===== src/rtl/biu_arb_pkg.sv =====
// biu_arb_pkg: shared definitions for the system-bus arbiter.
//   - FSM state encodings (legacy 3-bit values, bit 2 marks a locked hold)
//   - owner codes reported on the debug owner port
//   - opc_biu bus opcodes shared with ins_dec and the BIU
//   - owner_of(): maps an FSM state onto its owner code
package biu_arb_pkg;

    localparam logic [2:0] ST_IDLE  = 3'b000;
    localparam logic [2:0] ST_BUSY0 = 3'b001;
    localparam logic [2:0] ST_BUSY1 = 3'b010;
    localparam logic [2:0] ST_HOLD0 = 3'b101;
    localparam logic [2:0] ST_HOLD1 = 3'b110;

    localparam logic [1:0] OWN_NONE = 2'b00;
    localparam logic [1:0] OWN_M0   = 2'b01;
    localparam logic [1:0] OWN_M1   = 2'b10;

    localparam logic [2:0] OPC_NOP   = 3'b000;
    localparam logic [2:0] OPC_FETCH = 3'b001;
    localparam logic [2:0] OPC_LB    = 3'b010;
    localparam logic [2:0] OPC_LH    = 3'b011;
    localparam logic [2:0] OPC_LW    = 3'b100;
    localparam logic [2:0] OPC_SB    = 3'b101;
    localparam logic [2:0] OPC_SH    = 3'b110;
    localparam logic [2:0] OPC_SW    = 3'b111;

    function automatic logic [1:0] owner_of(input logic [2:0] st);
        logic [1:0] own;
        case (st)
            ST_BUSY0, ST_HOLD0: own = OWN_M0;
            ST_BUSY1, ST_HOLD1: own = OWN_M1;
            default:            own = OWN_NONE;
        endcase
        return own;
    endfunction

endpackage


===== src/rtl/biu_arb_timer.sv =====
// arb_timer: loadable up-counter with synchronous clear and terminal-count flag.
//   clk_i      clock
//   rst_i      synchronous active-high reset (count -> 0)
//   clr_i      clear count to 0 (highest priority after reset)
//   en_i       count enable; the count saturates at MAX
//   load_i     load load_val_i into the count
//   load_val_i value to load
//   tc_o       high while the count equals MAX
module arb_timer #(
    parameter int unsigned WIDTH = 8,
    parameter int unsigned MAX   = 255
) (
    input  logic             clk_i,
    input  logic             rst_i,
    input  logic             clr_i,
    input  logic             en_i,
    input  logic             load_i,
    input  logic [WIDTH-1:0] load_val_i,
    output logic             tc_o
);

    logic [WIDTH-1:0] cnt_q, cnt_d;

    assign tc_o = (cnt_q == WIDTH'(MAX));

    always_comb begin
        cnt_d = cnt_q;
        if (clr_i) begin
            cnt_d = '0;
        end else if (load_i) begin
            cnt_d = load_val_i;
        end else if (en_i && !tc_o) begin
            cnt_d = cnt_q + WIDTH'(1);
        end
    end

    always_ff @(posedge clk_i) begin
        if (rst_i) begin
            cnt_q <= '0;
        end else begin
            cnt_q <= cnt_d;
        end
    end

endmodule


===== src/rtl/biu_arb.sv =====
// biu_arb: two-master arbiter/sequencer for the single system bus port.
//   m0_* : core BIU (fetch, load/store, AMO sequences)
//   m1_* : debug/DMA engine
//   mx_req/lock/opc/addr/wdata in, mx_rdata/rdy/err out (rdy, err: 1-cycle pulses)
//   s_req/opc/addr/wdata out to slave, s_ack/err/rdata in from slave
//   owner: debug view of current owner (00 none, 01 m0, 10 m1)
// Round-robin on contention, grant retained across locked sequences, hung slaves
// aborted after TIMEOUT cycles, idle locks dropped after LOCK_MAX cycles.
module biu_arb
    import biu_arb_pkg::*;
#(
    parameter int unsigned TIMEOUT  = 255,
    parameter int unsigned LOCK_MAX = 15
) (
    input  logic        clk,
    input  logic        rst,
    input  logic        m0_req,
    input  logic        m0_lock,
    input  logic [2:0]  m0_opc,
    input  logic [33:0] m0_addr,
    input  logic [31:0] m0_wdata,
    output logic [31:0] m0_rdata,
    output logic        m0_rdy,
    output logic        m0_err,
    input  logic        m1_req,
    input  logic        m1_lock,
    input  logic [2:0]  m1_opc,
    input  logic [33:0] m1_addr,
    input  logic [31:0] m1_wdata,
    output logic [31:0] m1_rdata,
    output logic        m1_rdy,
    output logic        m1_err,
    output logic        s_req,
    output logic [2:0]  s_opc,
    output logic [33:0] s_addr,
    output logic [31:0] s_wdata,
    input  logic        s_ack,
    input  logic        s_err,
    input  logic [31:0] s_rdata,
    output logic [1:0]  owner
);

    localparam int unsigned TO_W = $clog2(TIMEOUT + 1);
    localparam int unsigned LK_W = $clog2(LOCK_MAX + 1);

    logic [2:0] state_q, state_d;
    logic       rr_q, rr_d;      // 0: m0 wins next contention, 1: m1
    logic       busy, hold, sel1;
    logic       cnt_clr, to_tc, lk_tc;

    assign busy    = (state_q == ST_BUSY0) || (state_q == ST_BUSY1);
    assign hold    = (state_q == ST_HOLD0) || (state_q == ST_HOLD1);
    assign sel1    = (state_q == ST_BUSY1);
    assign cnt_clr = (state_d != state_q);

    arb_timer #(.WIDTH(TO_W), .MAX(TIMEOUT)) u_timeout (
        .clk_i      (clk),
        .rst_i      (rst),
        .clr_i      (cnt_clr),
        .en_i       (busy),
        .load_i     (1'b0),
        .load_val_i ('0),
        .tc_o       (to_tc)
    );

    arb_timer #(.WIDTH(LK_W), .MAX(LOCK_MAX)) u_lock (
        .clk_i      (clk),
        .rst_i      (rst),
        .clr_i      (cnt_clr),
        .en_i       (hold),
        .load_i     (1'b0),
        .load_val_i ('0),
        .tc_o       (lk_tc)
    );

    always_comb begin
        state_d = state_q;
        rr_d    = rr_q;
        case (state_q)
            ST_IDLE: begin
                if (m0_req && m1_req) begin
                    state_d = rr_q ? ST_BUSY1 : ST_BUSY0;
                    rr_d    = ~rr_q;
                end else if (m0_req) begin
                    state_d = ST_BUSY0;
                end else if (m1_req) begin
                    state_d = ST_BUSY1;
                end
            end
            // An ack in the expiry cycle still completes normally.
            ST_BUSY0: begin
                if (s_ack)      state_d = m0_lock ? ST_HOLD0 : ST_IDLE;
                else if (to_tc) state_d = ST_IDLE;
            end
            ST_BUSY1: begin
                if (s_ack)      state_d = m1_lock ? ST_HOLD1 : ST_IDLE;
                else if (to_tc) state_d = ST_IDLE;
            end
            ST_HOLD0: begin
                if (m0_req)                 state_d = ST_BUSY0;
                else if (!m0_lock || lk_tc) state_d = ST_IDLE;
            end
            ST_HOLD1: begin
                if (m1_req)                 state_d = ST_BUSY1;
                else if (!m1_lock || lk_tc) state_d = ST_IDLE;
            end
            default: state_d = ST_IDLE;
        endcase
    end

    always_ff @(posedge clk) begin
        if (rst) begin
            state_q <= ST_IDLE;
            rr_q    <= 1'b0;
        end else begin
            state_q <= state_d;
            rr_q    <= rr_d;
        end
    end

    // Outputs are gated by rst so the bus drops in the cycle reset is sampled.
    // In the timeout cycle s_req is already low while the error pulse goes back.
    always_comb begin
        s_req    = 1'b0;
        s_opc    = '0;
        s_addr   = '0;
        s_wdata  = '0;
        m0_rdy   = 1'b0;
        m0_err   = 1'b0;
        m0_rdata = '0;
        m1_rdy   = 1'b0;
        m1_err   = 1'b0;
        m1_rdata = '0;
        owner    = OWN_NONE;
        if (!rst) begin
            owner = owner_of(state_q);
            if (busy) begin
                if (!to_tc) begin
                    s_req   = 1'b1;
                    s_opc   = sel1 ? m1_opc   : m0_opc;
                    s_addr  = sel1 ? m1_addr  : m0_addr;
                    s_wdata = sel1 ? m1_wdata : m0_wdata;
                end
                if (s_ack || to_tc) begin
                    if (sel1) begin
                        m1_rdy   = 1'b1;
                        m1_err   = s_ack ? s_err : 1'b1;
                        m1_rdata = s_ack ? s_rdata : '0;
                    end else begin
                        m0_rdy   = 1'b1;
                        m0_err   = s_ack ? s_err : 1'b1;
                        m0_rdata = s_ack ? s_rdata : '0;
                    end
                end
            end
        end
    end

endmodule


===== config.mk =====
export PLATFORM = ihp-sg13g2
export DESIGN_NAME = biu_arb
export DESIGN_NICKNAME = d
export VERILOG_FILES = /design/src/rtl/biu_arb_pkg.sv /design/src/rtl/biu_arb_timer.sv /design/src/rtl/biu_arb.sv
export SDC_FILE = /design/constraint.sdc
export NUM_CORES = 1
export LEC_CHECK = 0
export ABC_AREA = 1
export BUFFER_PORTS_ARGS = -buffer_cell sg13g2_buf_4
export CORE_ASPECT_RATIO = 0.75
export CORE_MARGIN = 20
export CORE_UTILIZATION = 35
export DETAILED_ROUTE_END_ITERATION = 8
export PLACE_DENSITY = 0.81
export REMOVE_ABC_BUFFERS = 1
export SLEW_MARGIN = 40
export SYNTH_ARGS = -nofsm -noshare
export SYNTH_HDL_FRONTEND = slang
export SYNTH_SLANG_ARGS = --single-unit

===== constraint.sdc =====
create_clock -name clk -period 1.3 [get_ports clk]
set_clock_uncertainty 0.15 [all_clocks]
set_input_delay 0.13 -clock clk [delete_from_list [all_inputs] [get_ports clk]]
set_output_delay 0.13 -clock clk [all_outputs]
set_load 0.1 [all_outputs]

==> reports/qor.yml, run 1 <==
status: "aborted with a tool error"
haltStage: "global routing"
error: "[ERROR DPL-0038] Utilization greater than 100%, impossible to legalize"
port_buffers: 317
grt_max_degree: 9
yosysTopAreaCell: "nand2_1"
syn-cell-area_mm2: 0.00476
postSynthAreaPerCell_um2: 9.84
yosys_warnings: 1
synthMuxAreaShare: 0
synth-simple-area-share: 0.494
synth-compound-area-share: 0.169
die_x_um: 175
routabilityCongestion: 0.711
clock_sinks: 16
ys_seq_elements: 16
fp.dieH_um: 141
ios: 318
start_util: 0.360
worstEpCategory: "primary output"
synthXorXnorAreaFrac: 0.0274
worst_endpoint: "s_wdata[20]"
dp.final_hpwl_mm: 24.3
yosysUniqueCellTypes: 29
synth_top_area_frac: 0.252
clockBufferDepth: 2
seq_area_frac_synth: 0.165
synth_comb_area_leader: "simple AND/OR/NAND/NOR gates"
rows: 26
synthTopCellsByArea: "nand2_1, dfrbpq_1, nor3_1, a21oi_1, inv_1"
netlist_instances: 484
cts_buffers: 5
htree_levels: 2
clock-root-buffer: "buf_4"
yosys_most_used_dff: "dfrbpq_1"
==> cell families after synthesis <==
kind of cell	count (synthesis)
buffers and inverters	90
AOI/OAI and AO/OA	82
DFF	16
xor gates and xnor gates	9
and+or+nand+nor	286
other	1
==> cell usage after synthesis (4+ instances only) <==
master	count
a21oi_1	67
a21oi_2	10
buf_1	28
buf_2	5
buf_8	5
dfrbpq_1	16
inv_1	45
inv_2	4
nand2_1	165
nand2_2	4
nand3_1	8
nor2_1	11
nor2b_1	7
nor2b_2	10
nor3_1	68
xnor2_1	6
==> metrics by stage <==
step                TNS (ns)  instances  setup WS, ns  utilization  area [um^2]
floorplan            -351.65        459         -3.29            -         4470
global placement       -3.44        878       -0.0816        0.762        10100
detailed placement    -11.66        880        -0.200        0.763        10100
CTS                   -24.42        894        -0.238        0.934        12300
==> what timing repair did <==
action,in CTS
setup buffers,10
endpoints found under the setup margin,150
hold buffers,1
gates resized for setup,283
hold endpoints to repair,3
cloned,0
pin swaps,8
==> run 2: changes to the inputs <==
--- a/config.mk
+++ b/config.mk
@@ -7,11 +7,10 @@
 export LEC_CHECK = 0
 export ABC_AREA = 1
 export BUFFER_PORTS_ARGS = -buffer_cell sg13g2_buf_4
-export CORE_ASPECT_RATIO = 0.75
 export CORE_MARGIN = 20
-export CORE_UTILIZATION = 35
+export CORE_UTILIZATION = 25
 export DETAILED_ROUTE_END_ITERATION = 8
-export PLACE_DENSITY = 0.81
+export PLACE_DENSITY_LB_ADDON = 0.15
 export REMOVE_ABC_BUFFERS = 1
 export SLEW_MARGIN = 40
 export SYNTH_ARGS = -nofsm -noshare
==> constraint.sdc (replaced) <==
create_clock -name clk -period 1.7 [get_ports clk]
set_clock_uncertainty 0.15 [all_clocks]
set_input_delay 0.17 -clock clk [delete_from_list [all_inputs] [get_ports clk]]
set_output_delay 0.17 -clock clk [all_outputs]
set_load 0.1 [all_outputs]
==> reports/qor.yml, run 2 <==
port_buffers: 317
grt_pass1_wl_mm: 35.8
cts_tree: "done"
ir_drop_uv: 4400
setup_violations: 0
power.density_mw_per_mm2: 202
crit_buf_inv: 6
seqPwrFrac: 0.227
firstDrtPassIters: 4
end_kind: "primary output"
yosysMostFrequentCell: "nand2_1"
nFillCells: 945
holdPathStages: 4
clk_latency_ns: 0.19
crit_path_start_kind: "flip-flop"
die_x_um: 178
grt_overflow: 0
rows: 35
grt_usage: 0.105
grt_pass1_vias: 4492
fp.dieH_um: 178
n_antenna_cell: 0
drv_fanout: 0
yosys_warnings: 1
post-route-min-period_ns: 1.68
slew_headroom: 0.910
status: "finished clean"
drt-initial-drc-count: 200
report.final.slew_viol_count: 0
largest_register_ffs: 8
rrSetupSlack_ns: 0.19
htree_levels: 2
synthTopCellsByCount: "nand2_1, nor3_1, a21oi_1, inv_1, buf_1"
hold_viol: 0
wl_per_cell_um: 30.9
r2r-end: "u_timeout.cnt_q[3]$_SDFFE_PP0P_"
critical-path-max-stage-delay_ns: 0.21
clkPwrFrac: 0.084
synthTopCellsByArea: "nand2_1, dfrbpq_1, nor3_1, a21oi_1, inv_1"
fin_nets: 1040
drc: 0
antenna_found_initial: 0
area_growth_pct: 144
cts_buffers: 5
cpMostUsedCell: "buf_2"
cts.reportedPaths.clkPinSlew_ns: 0.04
start_util: 0.261
n_tap_cell: 0
vias: 4466
hp-class: "primary input to flip-flop"
top_register: "u_timeout.cnt_q"
grt_max_degree: 9
rsz0062_at_grt: "true"
dp.final_hpwl_mm: 22.6
reg_top3: "u_timeout.cnt_q x8, u_lock.cnt_q x4, state_q x3"
crit_path_top_delay_cell: "dfrbpq_1"
crit_type: "flip-flop to primary output"
hold_start: "m0_req"
maxCapViolations: 0
final_common_cell: "buf_4"
placed_cell_area_mm2: 0.00963
netlist_instances: 484
p_leak_nw: 564
cp.arrival_ns: 1.36
fin_crit_sh: 0.990
postSynthAreaPerCell_um2: 9.84
die-area_mm2: 0.0317
worst_pin_slew_ns: 0.225
hold_end: "rr_q$_SDFFE_PP0P_"
yosysUniqueCellTypes: 29
pwr-share-comb: 0.689
fmax_ghz: 0.594
clockBufferDepth: 2
clock-root-buffer: "buf_4"
worstReg2RegStart: "u_timeout.cnt_q[0]$_SDFFE_PP0P_"
finalPower_mw: 2.35
core_mm2: 0.0182
synth_top_area_frac: 0.252
layout_common_cells: "buf_4, nand2_1, buf_8"
p_sw_frac: 0.439
clock_sinks: 16
yosys_most_used_dff: "dfrbpq_1"
drive_above_1_share: 0.566
rr_worst_depth: 11
final_antenna_net_count: 0
p_int_mw: 1.32
yosysTopAreaCell: "nand2_1"
fin_area_mm2: 0.0116
crit_chain: "inv_2, nor3_2, inv_2, buf_2, buf_2, buf_2, nor3_1, buf_4"
wl_mm: 26.6
seq_area_frac_synth: 0.165
cp_max_fo: 8
routabilityCongestion: 0.623
tns_ns: 0
viasPerCell: 5.19
p_sw_mw: 1.03
syn-cell-area_mm2: 0.00476
required_ns: 1.38
path_delay_family: "buffers and inverters"
ios: 318
ys_seq_elements: 16
cts_hold_buf: 0
## run 2: cell counts after synthesis
No cell type changed its count.
## run 2: area by class of cell
class                   instances  area [um^2]  share of cell area
tie cells                      16          116             0.00999
inverters                      50          288              0.0248
repair buffers                396         6590               0.567
clock buffers                   5         72.6             0.00624
flip-flops and latches         16          787              0.0677
multi-input cells             377         3770               0.325
## run 2: cell families (layout without fill, tap and decap cells)
family | after synthesis | after routing | synth area share
AND/OR/NAND/NOR | 286 | 286 | 0.494
buffers and inverters | 90 | 451 | 0.143
AO/OA/AOI/OAI | 82 | 82 | 0.169
flip-flops | 16 | 16 | 0.165
XOR/XNOR | 9 | 9 | 0.0274
other | 1 | 16 | 0.00152
## run 2: per-stage QoR
stage | hold slack (ns) | std cells | utilization | worst slack (ns)
floorplan | 0.0727 | 459 | - | -2.93
global placement | 0.176 | 843 | 0.528 | 0.139
detailed placement | 0.183 | 843 | 0.528 | 0.0889
CTS | 0.0754 | 850 | 0.561 | -0.0218
global route | 0.0842 | 860 | 0.638 | -0.0628
finish | 0.0772 | 860 | 0.638 | 0.0169
## run 2: power by group through the flow
stage                     clock (mW)  combinational [mW]  sequential [mW]
after global placement             0                1.28            0.535
after global routing           0.222                1.69            0.532
after CTS                      0.203                1.36            0.531
final                          0.197                1.62            0.532
after floorplan                    0               0.738            0.536
after detailed placement           0                1.29            0.536
## run 2: worst min-delay path, cell delays in order
cell and delay, ns:
buf_4 0.06, nand2_1 0.04, xor2_1 0.07, nor2_1 0.04
## run 2: worst max path at each step
stage / startpoint / endpoint / cells past startpoint
2_1_floorplan: state_q[0]$_SDFF_PP0_ / m1_err / 4
3_3_place_gp: state_q[2]$_SDFF_PP0_ / s_addr[3] / 8
3_5_place_dp: state_q[1]$_SDFF_PP0_ / s_addr[11] / 8
4_1_cts: state_q[1]$_SDFF_PP0_ / s_wdata[18] / 11
5_1_grt: state_q[1]$_SDFF_PP0_ / s_wdata[4] / 11
6_report: state_q[0]$_SDFF_PP0_ / m0_rdata[21] / 8
## run 2: routing by layer
metal | vias up | global-route usage | share of wire | wire length, um
Metal5 | - | 0.00281 | 0.0064 | 170
Metal4 | 6 | 0.00576 | 0.030 | 789
Metal3 | 106 | 0.161 | 0.44 | 11800
Metal2 | 2064 | 0.260 | 0.52 | 13800
Metal1 | 2290 | - | - | -
## run 2: timing repair
item | 4_1_cts | 5_1_grt
setup buffers | 2 | 10
resized for setup | 69 | 179
pin swaps | 1 | 5
endpoints found under the hold margin | 0 | 0
setup endpoints to repair | 85 | 102
Note: power is estimated with default switching activity, not from simulation.
==> run 3: changes to the inputs <==
--- a/config.mk
+++ b/config.mk
@@ -6,12 +6,13 @@
 export NUM_CORES = 1
 export LEC_CHECK = 0
 export ABC_AREA = 1
-export BUFFER_PORTS_ARGS = -buffer_cell sg13g2_buf_4
+export BUFFER_PORTS_ARGS = -buffer_cell sg13g2_buf_1
 export CORE_MARGIN = 20
 export CORE_UTILIZATION = 25
 export DETAILED_ROUTE_END_ITERATION = 8
 export PLACE_DENSITY_LB_ADDON = 0.15
 export REMOVE_ABC_BUFFERS = 1
+export SKIP_CTS_REPAIR_TIMING = 1
 export SLEW_MARGIN = 40
 export SYNTH_ARGS = -nofsm -noshare
 export SYNTH_HDL_FRONTEND = slang
==> reports/qor.yml, run 3 (synthesis gave the netlist of run 2 again) <==
status: "finished clean"
cp_max_fo: 8
die-area_mm2: 0.0317
critical-path-max-stage-delay_ns: 0.21
placed_cell_area_mm2: 0.00955
drive_above_1_share: 0.352
routabilityCongestion: 0.639
fin_crit_sh: 0.983
post-route-min-period_ns: 1.67
fin_ws_ns: 0.0297
start_util: 0.261
firstDrtPassIters: 4
rrSetupSlack_ns: 0.17
htree_levels: 2
r2r-end: "u_timeout.cnt_q[7]$_SDFFE_PP0P_"
report.final.slew_viol_count: 0
drv_fanout: 0
fp.dieH_um: 178
layout_common_cells: "buf_1, nand2_1, buf_8"
core_mm2: 0.0182
p_leak_nw: 609
dr_wl_metal3_mm: 11.9
die_x_um: 178
crit_path_top_delay_cell: "dfrbpq_2"
dp.final_hpwl_mm: 22.3
top_register: "u_timeout.cnt_q"
antenna_found_initial: 0
ir_drop_uv: 6460
grt_usage: 0.101
setup_violations: 0
fin_nets: 1039
rows: 35
pre_cts_slack_ns: 0.0709
cp.arrival_ns: 1.35
cts_tree: "done"
wl_mm: 25.5
grt_max_degree: 9
rsz0062_at_grt: "true"
fin_util: 0.569
end_kind: "primary output"
drt-initial-drc-count: 232
vias: 4497
worst_pin_slew_ns: 0.256
slew_headroom: 0.898
final_antenna_net_count: 0
port_buffers: 317
clock-root-buffer: "buf_4"
n_antenna_cell: 0
holdWs_ns: 0.114
worstSetupStartpoint: "state_q[1]$_SDFF_PP0_"
wl_metal4_mm: 1.08
fin_area_mm2: 0.0104
worstReg2RegStart: "state_q[1]$_SDFF_PP0_"
crit_path_start_kind: "flip-flop"
n_tap_cell: 0
clock_sinks: 16
required_ns: 1.38
clockBufferDepth: 2
grt_pass1_wl_mm: 34.9
crit_type: "flip-flop to primary output"
fmax_ghz: 0.599
final_common_cell: "buf_1"
metal2_length_mm: 12.6
power.density_mw_per_mm2: 207
rr_worst_depth: 12
maxCapViolations: 0
viasPerCell: 5.24
grt_pass1_vias: 4404
hp-class: "primary input to flip-flop"
drc: 0
area_growth_pct: 118
crit_chain: "inv_4, nor3_2, inv_2, nand2_2, nand2_2, nor2_2, inv_4, buf_2, a21oi_1, buf_8"
cts.reportedPaths.clkPinSlew_ns: 0.04
cts_buffers: 5
reg_top3: "u_timeout.cnt_q x8, u_lock.cnt_q x4, state_q x3"
nFillCells: 1042
endpoint: "s_addr[33]"
wl_per_cell_um: 29.7
largest_register_ffs: 8
hold_viol: 0
ios: 318
clk_latency_ns: 0.18
grt_overflow: 0
[run 3: changes by cell type in the layout (fill, tap and decap cells not counted), sizes merged]
| cell | change |
|---|---|
| buf | -1 |
[run 3: worst min path at each step]
stage,startpoint,to,slack (ns),depth (start not counted)
6_report,m0_req,rr_q$_SDFFE_PP0P_,0.11,4
3_3_place_gp,rr_q$_SDFFE_PP0P_,rr_q$_SDFFE_PP0P_,0.18,2
3_5_place_dp,rr_q$_SDFFE_PP0P_,rr_q$_SDFFE_PP0P_,0.18,2
2_1_floorplan,rst,state_q[0]$_SDFF_PP0_,0.07,1
5_1_grt,m0_req,rr_q$_SDFFE_PP0P_,0.15,4
4_1_cts,m0_req,rr_q$_SDFFE_PP0P_,0.11,4
[run 3: per-layer routing]
layer | vias up | global-route usage | share of wire
Metal3 | 142 | 0.163 | 0.46
Metal2 | 2065 | 0.247 | 0.49
Metal1 | 2288 | - | -
Metal5 | - | 0 | 0.00016
Metal4 | 2 | 0.00360 | 0.042
[run 3: worst max-delay path: cells and delay by family, from the launching register on]
kind,cells,cell delay [ns]
AO/OA/AOI/OAI,1,0.13
buffers and inverters,5,0.48
flip-flops,1,0.21
AND/OR/NAND/NOR,4,0.35
[run 3: layout make-up]
| cell class | instances | area, um^2 | area share |
|---|---|---|---|
| timing repair buffer | 395 | 5330 | 0.514 |
| multi-input combinational | 377 | 3760 | 0.363 |
| tie | 16 | 116 | 0.0112 |
| sequential | 16 | 797 | 0.0769 |
| inverter | 50 | 288 | 0.0278 |
| clock buffer | 5 | 72.6 | 0.00700 |
[run 3: stage by stage]
step,setup TNS [ns],total power [mW],instances
after detailed placement,0,1.83,842
final,0,2.15,859
after global placement,0,1.82,842
after global routing,-2.45,2.24,859
after floorplan,-297.22,1.27,459
after CTS,-7.37,2.04,847
[run 3: where the power goes]
group / total, mW / internal (mW) / switching, mW
clock: 0.198 / 0.108 / 0.0902
sequential: 0.533 / 0.526 / 0.00755
combinational: 1.41 / 0.498 / 0.916
total: 2.15 / 1.13 / 1.01
==> run 4: changes to the inputs <==
--- a/config.mk
+++ b/config.mk
@@ -12,6 +12,7 @@
 export DETAILED_ROUTE_END_ITERATION = 8
 export PLACE_DENSITY_LB_ADDON = 0.15
 export REMOVE_ABC_BUFFERS = 1
+export SETUP_SLACK_MARGIN = 0.5
 export SKIP_CTS_REPAIR_TIMING = 1
 export SLEW_MARGIN = 40
 export SYNTH_ARGS = -nofsm -noshare
==> reports/qor.yml, run 4 (synthesis gave the netlist of run 2 again) <==
clk_latency_ns: 0.18
vias: 4615
grt_usage: 0.101
hold_end: "rr_q$_SDFFE_PP0P_"
die-area_mm2: 0.0317
drv_fanout: 0
wl_mm: 26.7
clock_sinks: 16
report.final.slew_viol_count: 0
n_tap_cell: 0
final_antenna_net_count: 0
ir_drop_uv: 2990
grt_max_degree: 9
holdWs_ns: 0.120
p_leak_nw: 576
fin_ws_ns: 0.0257
grt_overflow: 0
maxCapViolations: 0
cts_buffers: 5
wl_per_cell_um: 30.3
final_common_cell: "buf_1"
slew_headroom: 0.901
top_register: "u_timeout.cnt_q"
holdPathStages: 4
clock-root-buffer: "buf_4"
port_buffers: 317
die_x_um: 178
hold_viol: 0
setup_violations: 0
placed_cell_area_mm2: 0.00955
fin_crit_sh: 0.985
area_growth_pct: 138
grt_pass1_vias: 4404
cts_tree: "done"
n_antenna_cell: 0
rsz0062_at_grt: "true"
antenna_found_initial: 0
largest_register_ffs: 8
dp.final_hpwl_mm: 22.3
drt-initial-drc-count: 250
fin_area_mm2: 0.0114
post-route-min-period_ns: 1.67
drive_above_1_share: 0.425
crit_type: "flip-flop to primary output"
hold_start: "m0_req"
status: "finished clean"
rrSetupSlack_ns: 0.05
routabilityCongestion: 0.639
fp.dieH_um: 178
hp-class: "primary input to flip-flop"
rr_worst_depth: 15
cts.reportedPaths.clkPinSlew_ns: 0.04
required_ns: 1.38
reg_top3: "u_timeout.cnt_q x8, u_lock.cnt_q x4, state_q x3"
drc: 0
worstReg2RegStart: "state_q[0]$_SDFF_PP0_"
core_mm2: 0.0182
ios: 318
end_kind: "primary output"
start_util: 0.261
cp.arrival_ns: 1.35
grt_pass1_wl_mm: 34.9
fin_nets: 1063
r2r-end: "u_timeout.cnt_q[5]$_SDFFE_PP0P_"
crit_path_start_kind: "flip-flop"
power.density_mw_per_mm2: 205
viasPerCell: 5.23
worst_pin_slew_ns: 0.247
pre_cts_slack_ns: 0.0709
fmax_ghz: 0.597
clockBufferDepth: 2
firstDrtPassIters: 4
rows: 35
finalPower_mw: 2.32
cp_max_fo: 7
htree_levels: 2
layout_common_cells: "buf_1, nand2_1, buf_8"
-- run 4: area by class of cell --
cell class / instances / area [um^2]
multi-input cells: 377 / 4080
fillers: 930 / 6870
inverters: 50 / 294
repair buffers: 419 / 6000
flip-flops and latches: 16 / 798
clock buffers: 5 / 72.6
tie cells: 16 / 116
-- run 4: where the power goes --
group	switching (mW)	total (mW)	internal, mW
Sequential	0.00869	0.535	0.526
Combinational	0.970	1.59	0.619
Clock	0.0907	0.199	0.108
-- run 4: critical path: stages (launching register included) --
cell,delay (ns)
dfrbpq_2,0.21
inv_4,0.04
nor3_2,0.13
inv_2,0.07
buf_1,0.09
buf_1,0.08
buf_8,0.09
buf_8,0.08
buf_4,0.10
nor3_2,0.13
buf_8,0.15
-- run 4: worst max path at each step --
| stage | from | endpoint | slack, ns |
|---|---|---|---|
| floorplan | state_q[0]$_SDFF_PP0_ | m1_err | -2.93 |
| global placement | state_q[2]$_SDFF_PP0_ | s_addr[9] | 0.1 |
| detailed placement | state_q[1]$_SDFF_PP0_ | s_wdata[28] | 0.07 |
| CTS | state_q[1]$_SDFF_PP0_ | s_wdata[28] | -0.16 |
| global route | state_q[1]$_SDFF_PP0_ | s_wdata[11] | -0.07 |
| finish | state_q[1]$_SDFF_PP0_ | m1_rdata[8] | 0.03 |
-- run 4: per-layer routing --
| layer | share of wire | up-vias | wire length [um] | GRT usage |
|---|---|---|---|---|
| Metal3 | 0.45 | 132 | 12100 | 0.163 |
| Metal4 | 0.036 | 4 | 972 | 0.00360 |
| Metal1 | - | 2342 | - | - |
| Metal2 | 0.51 | 2137 | 13600 | 0.247 |
| Metal5 | 0.0025 | - | 67 | 0 |
-- run 4: stage by stage --
| stage | std cells | setup TNS [ns] | utilization |
|---|---|---|---|
| floorplan | 459 | -297.22 | - |
| global placement | 842 | 0 | 0.524 |
| detailed placement | 842 | 0 | 0.524 |
| CTS | 847 | -7.37 | 0.528 |
| global route | 883 | -3.11 | 0.623 |
| finish | 883 | 0 | 0.623 |
